[src/rtl/seg_pkg.sv]
// Shared types and segment patterns for the dual-digit seven-segment driver.
// Patterns are active-low, bit order {g,f,e,d,c,b,a}.
package seg_pkg;

  typedef enum logic [2:0] {
    StStart  = 3'd0,
    StDig1   = 3'd1,
    StBlank1 = 3'd2,
    StDig2   = 3'd3,
    StBlank2 = 3'd4
  } state_e;

  localparam logic [6:0] SEG_BLANK = 7'b1111111;

  localparam logic [6:0] SEG_0 = 7'b1000000;
  localparam logic [6:0] SEG_1 = 7'b1111001;
  localparam logic [6:0] SEG_2 = 7'b0100100;
  localparam logic [6:0] SEG_3 = 7'b0110000;
  localparam logic [6:0] SEG_4 = 7'b0011001;
  localparam logic [6:0] SEG_5 = 7'b0010010;
  localparam logic [6:0] SEG_6 = 7'b0000010;
  localparam logic [6:0] SEG_7 = 7'b1111000;
  localparam logic [6:0] SEG_8 = 7'b0000000;
  localparam logic [6:0] SEG_9 = 7'b0010000;
  localparam logic [6:0] SEG_A = 7'b0001000;
  localparam logic [6:0] SEG_B = 7'b0000011;
  localparam logic [6:0] SEG_C = 7'b1000110;
  localparam logic [6:0] SEG_D = 7'b0100001;
  localparam logic [6:0] SEG_E = 7'b0000110;
  localparam logic [6:0] SEG_F = 7'b0001110;

endpackage

[src/rtl/hex_to_seg7.sv]
// Combinational hex digit to active-low seven-segment pattern decoder.
module hex_to_seg7
  import seg_pkg::*;
(
  input  logic [3:0] hex,
  output logic [6:0] seg
);

  always_comb begin
    seg = SEG_BLANK;
    unique case (hex)
      4'h0: seg = SEG_0;
      4'h1: seg = SEG_1;
      4'h2: seg = SEG_2;
      4'h3: seg = SEG_3;
      4'h4: seg = SEG_4;
      4'h5: seg = SEG_5;
      4'h6: seg = SEG_6;
      4'h7: seg = SEG_7;
      4'h8: seg = SEG_8;
      4'h9: seg = SEG_9;
      4'hA: seg = SEG_A;
      4'hB: seg = SEG_B;
      4'hC: seg = SEG_C;
      4'hD: seg = SEG_D;
      4'hE: seg = SEG_E;
      4'hF: seg = SEG_F;
    endcase
  end

endmodule

[src/rtl/seg_display_mux.sv]
// Time-multiplexed driver for a dual common-anode seven-segment display.
// Define DISP_DEADTIME_EN to insert BLANK_CYCLES of all-off dead-time after each digit.
module seg_display_mux
  import seg_pkg::*;
#(
  parameter int unsigned ON_CYCLES    = 24000,
  parameter int unsigned BLANK_CYCLES = 480
) (
  input  logic       Clk,
  input  logic       Reset,
  input  logic [3:0] Sw1,
  input  logic [3:0] Sw2,
  output logic [6:0] Seg,
  output logic       An1,
  output logic       An2
);

`ifdef DISP_DEADTIME_EN
  localparam bit DeadTime = 1'b1;
`else
  localparam bit DeadTime = 1'b0;
`endif

  localparam int unsigned CntLen = (DeadTime && (BLANK_CYCLES > ON_CYCLES)) ? BLANK_CYCLES
                                                                            : ON_CYCLES;
  localparam int unsigned CntW   = (CntLen > 1) ? $clog2(CntLen) : 1;

  localparam logic [CntW-1:0] OnLast = CntW'(ON_CYCLES - 1);
`ifdef DISP_DEADTIME_EN
  localparam logic [CntW-1:0] BlankLast = CntW'(BLANK_CYCLES - 1);
`endif

  state_e          state_q, state_d;
  logic [CntW-1:0] cnt_q;
  logic [3:0]      digit_sel;
  logic [6:0]      seg_dec;

  always_comb begin
    state_d = state_q;
    unique case (state_q)
      StStart: state_d = StDig1;
`ifdef DISP_DEADTIME_EN
      StDig1:   if (cnt_q == OnLast)    state_d = StBlank1;
      StBlank1: if (cnt_q == BlankLast) state_d = StDig2;
      StDig2:   if (cnt_q == OnLast)    state_d = StBlank2;
      StBlank2: if (cnt_q == BlankLast) state_d = StDig1;
`else
      StDig1:   if (cnt_q == OnLast)    state_d = StDig2;
      StDig2:   if (cnt_q == OnLast)    state_d = StDig1;
`endif
      default:  state_d = StStart;
    endcase
  end

  // Single decoder, fed by whichever digit is about to be lit.
  assign digit_sel = (state_d == StDig2) ? Sw2 : Sw1;

  hex_to_seg7 u_hex_to_seg7 (
    .hex (digit_sel),
    .seg (seg_dec)
  );

  // Outputs only change on a state change, so Seg and anodes switch together.
  always_ff @(posedge Clk or posedge Reset) begin
    if (Reset) begin
      state_q <= StStart;
      cnt_q   <= '0;
      Seg     <= SEG_BLANK;
      An1     <= 1'b1;
      An2     <= 1'b1;
    end else begin
      state_q <= state_d;
      if (state_d != state_q) begin
        cnt_q <= '0;
        unique case (state_d)
          StDig1: begin
            Seg <= seg_dec;
            An1 <= 1'b0;
            An2 <= 1'b1;
          end
          StDig2: begin
            Seg <= seg_dec;
            An1 <= 1'b1;
            An2 <= 1'b0;
          end
          default: begin
            Seg <= SEG_BLANK;
            An1 <= 1'b1;
            An2 <= 1'b1;
          end
        endcase
      end else begin
        cnt_q <= cnt_q + CntW'(1);
      end
    end
  end

endmodule

[config.mk]
export PLATFORM = asap7
export DESIGN_NAME = seg_display_mux
export DESIGN_NICKNAME = d
export VERILOG_FILES = /design/src/rtl/seg_pkg.sv /design/src/rtl/hex_to_seg7.sv /design/src/rtl/seg_display_mux.sv
export SDC_FILE = /design/constraint.sdc
export NUM_CORES = 1
export LEC_CHECK = 0
export BUFFER_PORTS_ARGS = -buffer_cell BUFx2_ASAP7_75t_R
export CAP_MARGIN = 20
export CORE_UTILIZATION = 45
export CORNER = TC
export CTS_CLUSTER_DIAMETER = 20
export DETAILED_ROUTE_END_ITERATION = 6
export GPL_ROUTABILITY_DRIVEN = 0
export HOLD_SLACK_MARGIN = 15.0
export PLACE_DENSITY = 0.67
export SYNTH_ARGS = -nofsm -noshare
export SYNTH_HDL_FRONTEND = slang
export SYNTH_HIERARCHICAL = 1
export SYNTH_MINIMUM_KEEP_SIZE = 0
export SYNTH_SLANG_ARGS = --single-unit
[constraint.sdc]
# times in ps, capacitances in fF
create_clock -name Clk -period 390 [get_ports Clk]
set_input_delay 117 -clock Clk [delete_from_list [all_inputs] [get_ports Clk]]
set_output_delay 117 -clock Clk [all_outputs]
set_load 1 [all_outputs]
# Yosys cells after proc, flatten, opt, wreduce, memory -nomap -nowiden
# Memory sizes are Yosys's and may differ from the RTL's.
# Index checks and enable logic that the tools add are counted.
dict set report totals {
  ff_bits 27
  mem_bits_ro 112
  wordCells 23
  mem_count 1
}
dict set report op_classes {
  addsub 1
  n_eq_ne 6
  n_mux 8
  reduce_logical 2
}
# name words width rd rd_ports_with_merged_regs wr line_no
set mem_list {}
lappend mem_list {{(no name shown)} 16 7 1 0 0 hex_to_seg7.sv:11} ;# unique case (hex)
# cell count
set ops {}
lappend ops {{15-bit by 1-bit adder with 15-bit output, second input constant} 1}
lappend ops {{15-bit equality test, second input constant} 1}
lappend ops {{15-bit 2-to-1 mux} 1}
lappend ops {{3-bit one-hot mux with 3 select lines} 1}
lappend ops {{7-bit 2-to-1 mux} 1}
lappend ops {{3-bit by 1-bit equality test with 1-bit output, second input constant} 2}
lappend ops {{3-bit by 2-bit equality test with 1-bit output, second input constant} 2}
lappend ops {{3-bit 2-to-1 mux} 2}
lappend ops {{4-bit 2-to-1 mux} 1}
lappend ops {{3-bit zero test} 1}
lappend ops {{3-bit inequality test} 1}
lappend ops {{1-bit 2-to-1 mux} 2}
lappend ops {{2-bit OR reduction} 1}

# Depth between registers and ports, before layout
# Gate-level depths: netlist of run 1.
# An unclocked memory read counts as a cell.
dict set report depth {
  depth_word 7
  depth_mapped 13
  ltp_nobuf 11
}

# Hierarchy
# Netlist of run 1, hierarchy kept.
# module n_inst cells_each area_each_um2 seq_area_each_um2
set modules_own_cells {}
lappend modules_own_cells {seg_display_mux 1 138 19.712 9.856}
lappend modules_own_cells {hex_to_seg7 1 32 3.149 0.000}

# Worst setup path before layout of run 1
# OpenSTA, ideal clock, no wires.
dict set report synth_path {
  kind {register to register}
  from {reg cnt_q[5]}
  to {reg Seg[0]}
  setup_ps 8.5
  t_arrival_ps 382.0
  t_required_ps 381.5
  path_slack_ps -0.6
  path_stages_with_launch 12
  period_less_slack_ps 390.6
  path_cell_list {DFFASRHQNx1 -> OR4x1 -> NOR2x1 -> AND4x1 -> OA211x2 -> AO21x1 -> INVx4 -> AND2x4 -> AO32x1 -> AO21x2 -> OR2x2 -> AO21x1}
}
dict set report synth_via {
  elab_chain_len 7
  word_cells_on_any_way 11
  classes_between {eq/ne (4); mux (5); reduce/logical (1); memory (1)}
}
# element line_no
set synth_lines {}
lappend synth_lines {{from (decl)} seg_display_mux.sv:34} ;# logic [CntW-1:0] cnt_q;
lappend synth_lines {{from (signal assigned)} seg_display_mux.sv:93} ;# cnt_q <= cnt_q + CntW'(1);
lappend synth_lines {{15-bit equality test *} {seg_display_mux.sv:48, seg_display_mux.sv:49}}
lappend synth_lines {{3-bit 2-to-1 mux (on tied branches)} {seg_display_mux.sv:49, seg_display_mux.sv:48}}
lappend synth_lines {{3-bit one-hot mux with 3 select lines *} seg_display_mux.sv:40} ;# unique case (state_q)
lappend synth_lines {{3-bit by 2-bit equality test with 1-bit output *} seg_display_mux.sv:56} ;# assign digit_sel = (state_d == StDig2) ? Sw2 : Sw1;
lappend synth_lines {{4-bit 2-to-1 mux *} seg_display_mux.sv:56}
lappend synth_lines {{named net digit_sel[2]} seg_display_mux.sv:35} ;# logic [3:0] digit_sel;
lappend synth_lines {{memory 16 x 7 bit *} n/a}
lappend synth_lines {{named net seg_dec[0]} seg_display_mux.sv:36} ;# logic [6:0] seg_dec;
lappend synth_lines {{7-bit 2-to-1 mux *} seg_display_mux.sv:75} ;# unique case (state_d)
lappend synth_lines {{to (signal assigned)} seg_display_mux.sv:77} ;# Seg <= seg_dec;
lappend synth_lines {{to (signal assigned)} seg_display_mux.sv:82} ;# Seg <= seg_dec;
lappend synth_lines {{to (decl)} seg_display_mux.sv:13} ;# output logic [6:0] Seg,
# Mark *: on every way through the listed nets, which the timed path passes. The rest lies on a longest branch.
# A chain may end at the register's enable or synchronous reset.

# Worst setup path after layout of run 1
dict set report layout_path {
  from {reg cnt_q[12]}
  to {reg Seg[0]}
}
# The elaborated chain is that of the path after synthesis.

==> flow_metrics.tcl, run 1 <==
set metrics [dict create \
    firstDrtPassIters 2 \
    cp.arrival_ps 440 \
    slowest_delay_ps 71 \
    vdd_ir_drop_max_uv 1260 \
    start_util 0.460 \
    syn_area_um2 22.9 \
    synth_top_cell_by_area "DFFASRHQNx1" \
    grt_setup_unrepaired "true" \
    postRouteAntennaNets 0 \
    layout_common_cells "DFFASRHQNx1, TIEHIx1, BUFx2" \
    path_delay_family "compound AO/OA/AOI/OAI gates" \
    cts_sinks 26 \
    clock-root-buffer "BUFx2" \
    maxSlewViolCount 0 \
    p_per_area_nw_per_um2 3830 \
    cp-end-kind "flip-flop" \
    slew_headroom 0.503 \
    drive_above_1_share 0.379 \
    cp.required_ps 439 \
    startpoint_type "flip-flop" \
    track_usage 0.0640 \
    die-area_um2 83.3 \
    p_total_mw 0.109 \
    power.leakage_nw 23.0 \
    final_util 0.576 \
    pin_count 19 \
    regToRegSetupSlack_ps -1 \
    final-hold-violation-count 0 \
    grt_max_degree 27 \
    status "finished, violations left" \
    fp.dieH_um 9.13 \
    synth_top_area_share 0.431 \
    yosys-top-cells-area "DFFASRHQNx1, AO21x1, NAND2x1" \
    synth_area_per_cell_um2 0.134 \
    cts_made_buffers 3 \
    vias 1729 \
    cp_num_buf_inv 0 \
    clk_transition_reported_paths_ps 48 \
    wl_per_cell_um 1.50 \
    fin_nets 243 \
    drt_iter0_drc 44 \
    timing.critical_path.fanout_max 8 \
    core-area_um2 49.7 \
    diodes 0 \
    violations "negative setup slack" \
    critPathSlowestCell "DFFASRHQNx1" \
    synth_cells 170 \
    area_growth_pct 25.1 \
    dp_worst_setup_slack_ps 1.97 \
    max_freq_mhz 2560 \
    fin_worst_skew_ps 7.53 \
    gr-total-overflow 0 \
    post-route-period-util 1.00 \
    portBuffers 18 \
    ys_warn_count 33 \
    via_per_inst 6.09 \
    cts_max_level 1 \
    cts_tree "built" \
    min_path_type "flip-flop to flip-flop" \
    synth-seq-cells 26 \
    setup_slack_ps -1.09 \
    grt_pass1_vias 1537 \
    post-route-drc-count 0 \
    clk_latency_ps 53 \
    fillers 264 \
    path_class "flip-flop to flip-flop" \
    row_count 26 \
    dp_hpwl_um 319 \
    setup_violations 1 \
    tightest_slew_ps 159 \
    cap_violations 0 \
    die_w_um 9.13 \
    grt_pass1_wl_um 707 \
    yosysSeqAreaShare 0.431 \
    clockBufferDepth 2 \
    wirelength_um 425 \
    cp_cell_sequence "OR3x1, OR2x2, OA31x2, OA211x2, AO21x2, AND2x2, AO32x1, AO21x2, OR2x2, AO21x1" \
    period_needed_ps 391 \
    yosys.cell_types.count 32 \
]
-- worst min-delay path, stage by stage, from the launching register on --
cell and delay (ps):
DFFASRHQNx1 65, AO21x1 20, NAND2x1 8
-- final cells by class --
class | count | area [um^2] | area share
multi-input cells | 113 | 11.5 | 0.401
repair buffers | 39 | 3.19 | 0.112
clock inverters | 1 | 0.0729 | 0.00255
inverters | 24 | 1.14 | 0.0398
well taps | 52 | 1.52 | 0.0530
tie cells | 26 | 1.14 | 0.0398
clock buffers | 3 | 0.219 | 0.00765
flip-flops and latches | 26 | 9.86 | 0.345
-- cells in the mapped netlist --
cell type	instances
OA31x2	2
AO21x2	1
TIEHIx1	1
INVx2	1
OR5x1	3
NAND2x1	16
INVx1	22
INVx4	1
MAJx2	1
XNOR2x1	1
AO22x1	1
DFFASRHQNx1	26
OR3x1	5
AND2x2	9
OA211x2	5
AO221x1	1
BUFx3	1
AO32x1	1
BUFx2	3
OR2x2	11
OR4x1	5
AND3x1	13
AO21x1	21
BUFx6f	2
AND2x4	1
AND3x2	1
OAI21x1	5
AND4x1	2
AO22x2	1
XNOR2x2	1
XOR2x2	2
NOR2x1	4
-- worst paths after layout --
check / startpoint / end / depth (start not counted)
hold reg to reg: An2$_DFFE_PP1P_ / An2$_DFFE_PP1P_ / 2
hold / removal: An2$_DFFE_PP1P_ / An2$_DFFE_PP1P_ / 2
setup reg to reg: cnt_q[12]$_DFF_PP0_ / Seg[0]$_DFFE_PP1P_ / 10
max in group asynchronous: Reset / cnt_q[4]$_DFF_PP0_ / 3
setup / recovery: cnt_q[12]$_DFF_PP0_ / Seg[0]$_DFFE_PP1P_ / 10
min in group asynchronous: Reset / cnt_q[0]$_DFF_PP0_ / 2
-- power breakdown --
group | switching (mW) | leakage (nW) | internal (mW)
sequential | 0.00137 | 4.10 | 0.0520
combinational | 0.0111 | 18.6 | 0.0113
clock | 0.0245 | 0.281 | 0.00912
-- registers in the layout, indices dropped and copies added, names as in the netlist --
signal   flops
cnt_q       15
An2          1
state_q      2
Seg          7
An1          1
-- per-layer routing --
metal  global-route usage  wire, um  vias to the layer above
M4                 0.0158        30                       10
M2                  0.153       173                      941
M6                      0         0                        0
M1                      -         -                      668
M7                      0         0                        -
M3                  0.123       211                      110
M5                 0.0200         9                        0
-- cells by family after synthesis --
logic type / synth area share
other cells: 0.00191
xor+xnor: 0.0287
fa+ha+maj: 0.00574
flops: 0.431
compound gates: 0.179
buf+inv: 0.0746
simple gates: 0.279
-- through the flow --
step	hold WS, ps	setup TNS [ps]	instances	cell area, um^2
2_1_floorplan	67.8	0	195	24.0
3_3_place_gp	70.9	0	274	27.5
3_5_place_dp	70.9	0	274	27.5
4_1_cts	68.9	0	280	28.1
5_1_grt	70.9	-41.7	284	28.6
6_report	69.8	-1.09	284	28.6
-- what timing repair did --
item / 4_1_cts / 5_1_grt
setup buffers: 2 / 3
resized for setup: 3 / 7
endpoints found under the setup margin: 5 / 7
pin swaps: 2 / 8
cloned: 0 / 1
hold buffers: 0 / 0
Note: power is estimated with default switching activity, not from simulation.
==> run 2, diff against run 1 <==
--- a/config.mk
+++ b/config.mk
@@ -7,13 +7,14 @@
 export LEC_CHECK = 0
 export BUFFER_PORTS_ARGS = -buffer_cell BUFx2_ASAP7_75t_R
 export CAP_MARGIN = 20
+export CORE_MARGIN = 1.2
 export CORE_UTILIZATION = 45
 export CORNER = TC
 export CTS_CLUSTER_DIAMETER = 20
 export DETAILED_ROUTE_END_ITERATION = 6
 export GPL_ROUTABILITY_DRIVEN = 0
 export HOLD_SLACK_MARGIN = 15.0
-export PLACE_DENSITY = 0.67
+export PLACE_DENSITY = 0.68
 export SYNTH_ARGS = -nofsm -noshare
 export SYNTH_HDL_FRONTEND = slang
 export SYNTH_HIERARCHICAL = 1
==> run 2 against run 1 <==
  * The flow now finishes without violations
  * Critical path depth is 1 higher
  * Worst setup slack better by 8.6 ps
  * Core utilization is 2.5 points higher
  * Largest cell class unchanged
==> flow_metrics.tcl, run 2 (synthesis gave the netlist of run 1 again) <==
set metrics [dict create \
    wl_per_cell_um 1.49 \
    vias 1699 \
    power.leakage_nw 23.5 \
    grt_pass1_wl_um 694 \
    die-area_um2 90.8 \
    post-place-cells 276 \
    fillers 252 \
    cts_tree "built" \
    via_per_inst 5.96 \
    area_growth_pct 25.5 \
    period_needed_ps 382 \
    drive_above_1_share 0.370 \
    final-hold-violation-count 0 \
    gr-usage-m3 0.132 \
    track_usage 0.0597 \
    slew_headroom 0.453 \
    cp-end-kind "flip-flop" \
    cap_violations 0 \
    tightest_slew_ps 175 \
    seqCellArea_um2 9.86 \
    clk_latency_ps 52 \
    cp.arrival_ps 419 \
    grt_pass1_vias 1623 \
    timing.critical_path.fanout_max 5 \
    m2_usage 0.118 \
    cp.required_ps 426 \
    path_class "flip-flop to flip-flop" \
    regMostFlops "cnt_q" \
    vdd_ir_drop_max_uv 1260 \
    wirelength_um 425 \
    fin_cells 285 \
    gr-total-overflow 0 \
    route.m3.wl_um 232 \
    wl_m2_um 147 \
    grt_max_degree 27 \
    maxSlewViolCount 0 \
    fp.dieH_um 9.53 \
    min_path_type "flip-flop to flip-flop" \
    dp_hpwl_um 332 \
    post-route-drc-count 0 \
    pin_count 19 \
    start_util 0.479 \
    grt.busiest_layer "M3" \
    postRouteAntennaNets 0 \
    worst_hold_slack_ps 69.0 \
    firstDrtPassIters 4 \
    use_m4 0.0137 \
    regToRegSetupSlack_ps 8 \
    post-route-period-util 0.981 \
    clockBufferDepth 2 \
    diodes 0 \
    clock-root-buffer "BUFx2" \
    wl_m4_um 29 \
    fin_worst_skew_ps 5.79 \
    core-area_um2 47.7 \
    largestRegisters "cnt_q x15, Seg x7, state_q x2" \
    fin_nets 246 \
    drt_iter0_drc 16 \
    cts_sinks 26 \
    die_w_um 9.53 \
    max_freq_mhz 2610 \
    multi_input_area_um2 11.4 \
    p_per_area_nw_per_um2 3780 \
    largest_register_ffs 15 \
    p_total_mw 0.109 \
    setup_violations 0 \
    row_count 25 \
    cts_max_level 1 \
    cts_hold_buf 0 \
    portBuffers 18 \
    startpoint_type "flip-flop" \
    cts_made_buffers 3 \
    clk_transition_reported_paths_ps 46 \
    layout_common_cells "DFFASRHQNx1, TIEHIx1, BUFx3" \
    status "complete, no violations" \
]
run 2: routing by layer:
| layer | vias to the layer above | share of wire |
|---|---|---|
| M1 | 674 | - |
| M2 | 914 | 0.35 |
| M3 | 98 | 0.55 |
| M4 | 13 | 0.068 |
| M5 | 0 | 0.038 |
| M6 | 0 | 0 |
| M7 | - | 0 |
run 2: what timing repair did:
action,CTS,global route
setup buffers,0,5
gates cloned,0,0
gates resized for setup,1,3
setup endpoints to repair,1,3
pin swaps,0,4
run 2: power by group:
group | leakage, nW | switching (mW) | internal [mW]
clock network | 0.281 | 0.0243 | 0.00913
registers | 4.10 | 0.00137 | 0.0520
logic | 19.1 | 0.0108 | 0.0109
total | 23.5 | 0.0365 | 0.0720
run 2: final cells by class:
class,count,share of cell area
clock buffer,3,0.00762
inverter,24,0.0386
clock inverter,1,0.00254
tie,26,0.0396
timing repair buffer,42,0.121
multi-input combinational,113,0.396
tap,50,0.0508
sequential,26,0.343
run 2: final timing paths:
kind	from	endpoint	cells past startpoint
worst max register to register	cnt_q[10]$_DFF_PP0_	Seg[5]$_DFFE_PP1P_	11
min in group asynchronous	Reset	cnt_q[6]$_DFF_PP0_	2
max in group asynchronous	Reset	cnt_q[14]$_DFF_PP0_	3
worst max-delay path	cnt_q[10]$_DFF_PP0_	Seg[5]$_DFFE_PP1P_	11
worst min register to register	An2$_DFFE_PP1P_	An2$_DFFE_PP1P_	2
worst min-delay path	An2$_DFFE_PP1P_	An2$_DFFE_PP1P_	2
run 2: critical path, cell delays in order (launching register included):
cell,delay (ps)
DFFASRHQNx1,70
OR3x1,45
OR2x2,32
OA31x2,31
OA211x2,34
AO21x2,33
INVx1,15
AND2x2,24
AND3x1,27
AO21x1,17
OR2x2,19
AO21x1,19
run 2: through the flow:
step,util,TNS (ps),area (um^2),setup slack [ps]
3_3_place_gp,0.584,0,27.9,14.3
6_report,0.601,0,28.7,7.54
4_1_cts,0.590,0,28.2,0.814
5_1_grt,0.601,-3.85,28.7,-2.63
3_5_place_dp,0.584,0,27.9,4.94
2_1_floorplan,-,0,24.0,3.70
==> run 3, diff against run 2 <==
--- a/config.mk
+++ b/config.mk
@@ -15,6 +15,7 @@
 export GPL_ROUTABILITY_DRIVEN = 0
 export HOLD_SLACK_MARGIN = 15.0
 export PLACE_DENSITY = 0.68
+export REMOVE_ABC_BUFFERS = 1
 export SYNTH_ARGS = -nofsm -noshare
 export SYNTH_HDL_FRONTEND = slang
 export SYNTH_HIERARCHICAL = 1
==> run 3 against run 2 <==
  * Design area shrank 0.61%
  * Global-route usage is 0.20 points lower
  * Wire length down 5.6%
  * Hold slack better by 0.34 ps
  * Final cell count down 1.1%
  * Sequential cell count unchanged
  * Fmax grew 0.91%
  * Sequential share of layout area increased by 0.21 points
  * Register-to-register slack improved by 3 ps
  * Via count increased by 0.35%
  * Critical endpoint is now Seg[6]$_DFFE_PP1P_
  * Largest power group unchanged
==> flow_metrics.tcl, run 3 (synthesis gave the netlist of run 1 again) <==
set metrics [dict create \
    status "complete, no violations" \
    fin_nets 243 \
    portBuffers 18 \
    setup_violations 0 \
    vdd_ir_drop_max_uv 1420 \
    p_per_area_nw_per_um2 4030 \
    period_needed_ps 379 \
    area_growth_pct 24.7 \
    cts_made_buffers 3 \
    wirelength_um 401 \
    regMostFlops "cnt_q" \
    fp.dieH_um 9.53 \
    cts_max_level 1 \
    max_freq_mhz 2640 \
    grt_pass1_wl_um 677 \
    slew_headroom 0.462 \
    die-area_um2 90.8 \
    holdPathEnd "An2$_DFFE_PP1P_" \
    hold_depth 2 \
    layout_common_cells "DFFASRHQNx1, TIEHIx1, BUFx2" \
    cts_tree "built" \
    p_int_mw 0.0794 \
    largest_register_ffs 15 \
    p_seq_frac 0.465 \
    cp.required_ps 425 \
    row_count 25 \
    die_w_um 9.53 \
    dp_worst_setup_slack_ps -10.0 \
    pin_count 19 \
    grt_pass1_vias 1564 \
    drive_above_1_share 0.375 \
    final-hold-violation-count 0 \
    timing.critical_path.fanout_max 6 \
    firstDrtPassIters 4 \
    clockBufferDepth 2 \
    maxSlewViolCount 0 \
    post-route-period-util 0.972 \
    net-switching-power_mw 0.0354 \
    largestRegisters "cnt_q x15, Seg x7, state_q x2" \
    wl_per_cell_um 1.42 \
    grt_max_degree 27 \
    pwr-share-comb 0.187 \
    cp.arrival_ps 414 \
    vias 1705 \
    tightest_slew_ps 172 \
    postRouteAntennaNets 0 \
    min_path_type "flip-flop to flip-flop" \
    dp_hpwl_um 308 \
    cp-end-kind "flip-flop" \
    core-area_um2 47.7 \
    startpoint_type "flip-flop" \
    drt_iter0_drc 27 \
    clkPwrFrac 0.348 \
    diodes 0 \
    power.leakage_nw 23.0 \
    setup_slack_ps 11.0 \
    cap_violations 0 \
    start_util 0.479 \
    cts_sinks 26 \
    track_usage 0.0577 \
    hp-start "An2$_DFFE_PP1P_" \
    via_per_inst 6.05 \
    swShare 0.308 \
    post-route-drc-count 0 \
    clock-root-buffer "BUFx2" \
    final_util 0.597 \
    fin_worst_skew_ps 5.27 \
    regToRegSetupSlack_ps 11 \
    clk_latency_ps 51 \
    grt_setup_unrepaired "false" \
    clk_transition_reported_paths_ps 44 \
    r2r-start "cnt_q[3]$_DFF_PP0_" \
    path_class "flip-flop to flip-flop" \
    worst_r2r_path_depth 11 \
    gr-total-overflow 0 \
    cts_hold_buf 0 \
    r2r-end "Seg[6]$_DFFE_PP1P_" \
    fin_tns_setup_ps 0 \
]
-- run 3: metal layers --
layer | global-route usage | up-vias | wire length, um
M7 | 0 | - | 0
M6 | 0 | 0 | 0
M5 | 0.0195 | 0 | 13
M4 | 0.0160 | 15 | 34
M3 | 0.116 | 84 | 201
M2 | 0.130 | 938 | 151
M1 | - | 668 | -
-- run 3: final cells by class --
class / count / area (um^2)
sequential: 26 / 9.86
tap: 50 / 1.46
timing repair buffer: 39 / 3.21
multi-input combinational: 113 / 11.3
clock buffer: 4 / 0.394
inverter: 24 / 1.14
tie: 26 / 1.14
fill: 260 / 19.2
-- run 3: power by group through the flow --
stage	sequential (mW)	clock, mW	combinational (mW)
CTS	0.0535	0.0404	0.0210
finish	0.0534	0.0399	0.0215
detailed placement	0.0554	0	0.0208
global route	0.0535	0.0431	0.0229
floorplan	0.0552	0	0.0147
global placement	0.0554	0	0.0206
-- run 3: stage by stage --
step	cells	power [mW]	instance area (um^2)	hold WS, ps
6_report	282	0.115	28.5	69.3
5_1_grt	282	0.120	28.5	72.7
4_1_cts	279	0.115	28.2	69.7
3_5_place_dp	274	0.0762	27.7	71.5
3_3_place_gp	274	0.0760	27.7	71.6
2_1_floorplan	189	0.0699	23.4	67.8
-- run 3: how the worst max path moves through the flow --
stage | end | cells after the start | startpoint | slack (ps)
after floorplan | Seg[0]$_DFFE_PP1P_ | 11 | cnt_q[5]$_DFF_PP0_ | -8
after global placement | Seg[0]$_DFFE_PP1P_ | 11 | cnt_q[3]$_DFF_PP0_ | -3
after detailed placement | Seg[0]$_DFFE_PP1P_ | 11 | cnt_q[3]$_DFF_PP0_ | -10
after CTS | Seg[5]$_DFFE_PP1P_ | 11 | cnt_q[2]$_DFF_PP0_ | 8
after global routing | Seg[3]$_DFFE_PP1P_ | 11 | cnt_q[12]$_DFF_PP0_ | 0.4
final | Seg[6]$_DFFE_PP1P_ | 11 | cnt_q[3]$_DFF_PP0_ | 11
-- run 3: repair_timing --
| action | in CTS | in global routing |
|---|---|---|
| gates cloned | 0 | 0 |
| setup buffers | 1 | 3 |
| setup endpoints to repair | 6 | 4 |
| resized for setup | 2 | 5 |
| pin swaps | 0 | 3 |
-- run 3: worst max-delay path, cell delays in order, from the launching register on --
cell and delay [ps]:
DFFASRHQNx1 70, OR4x1 47, OR2x2 29, OA31x2 31
OA211x2 34, AO21x2 35, INVx2 12, AND2x2 26
AND3x1 25, AO21x1 16, OR2x2 19, AO21x1 19
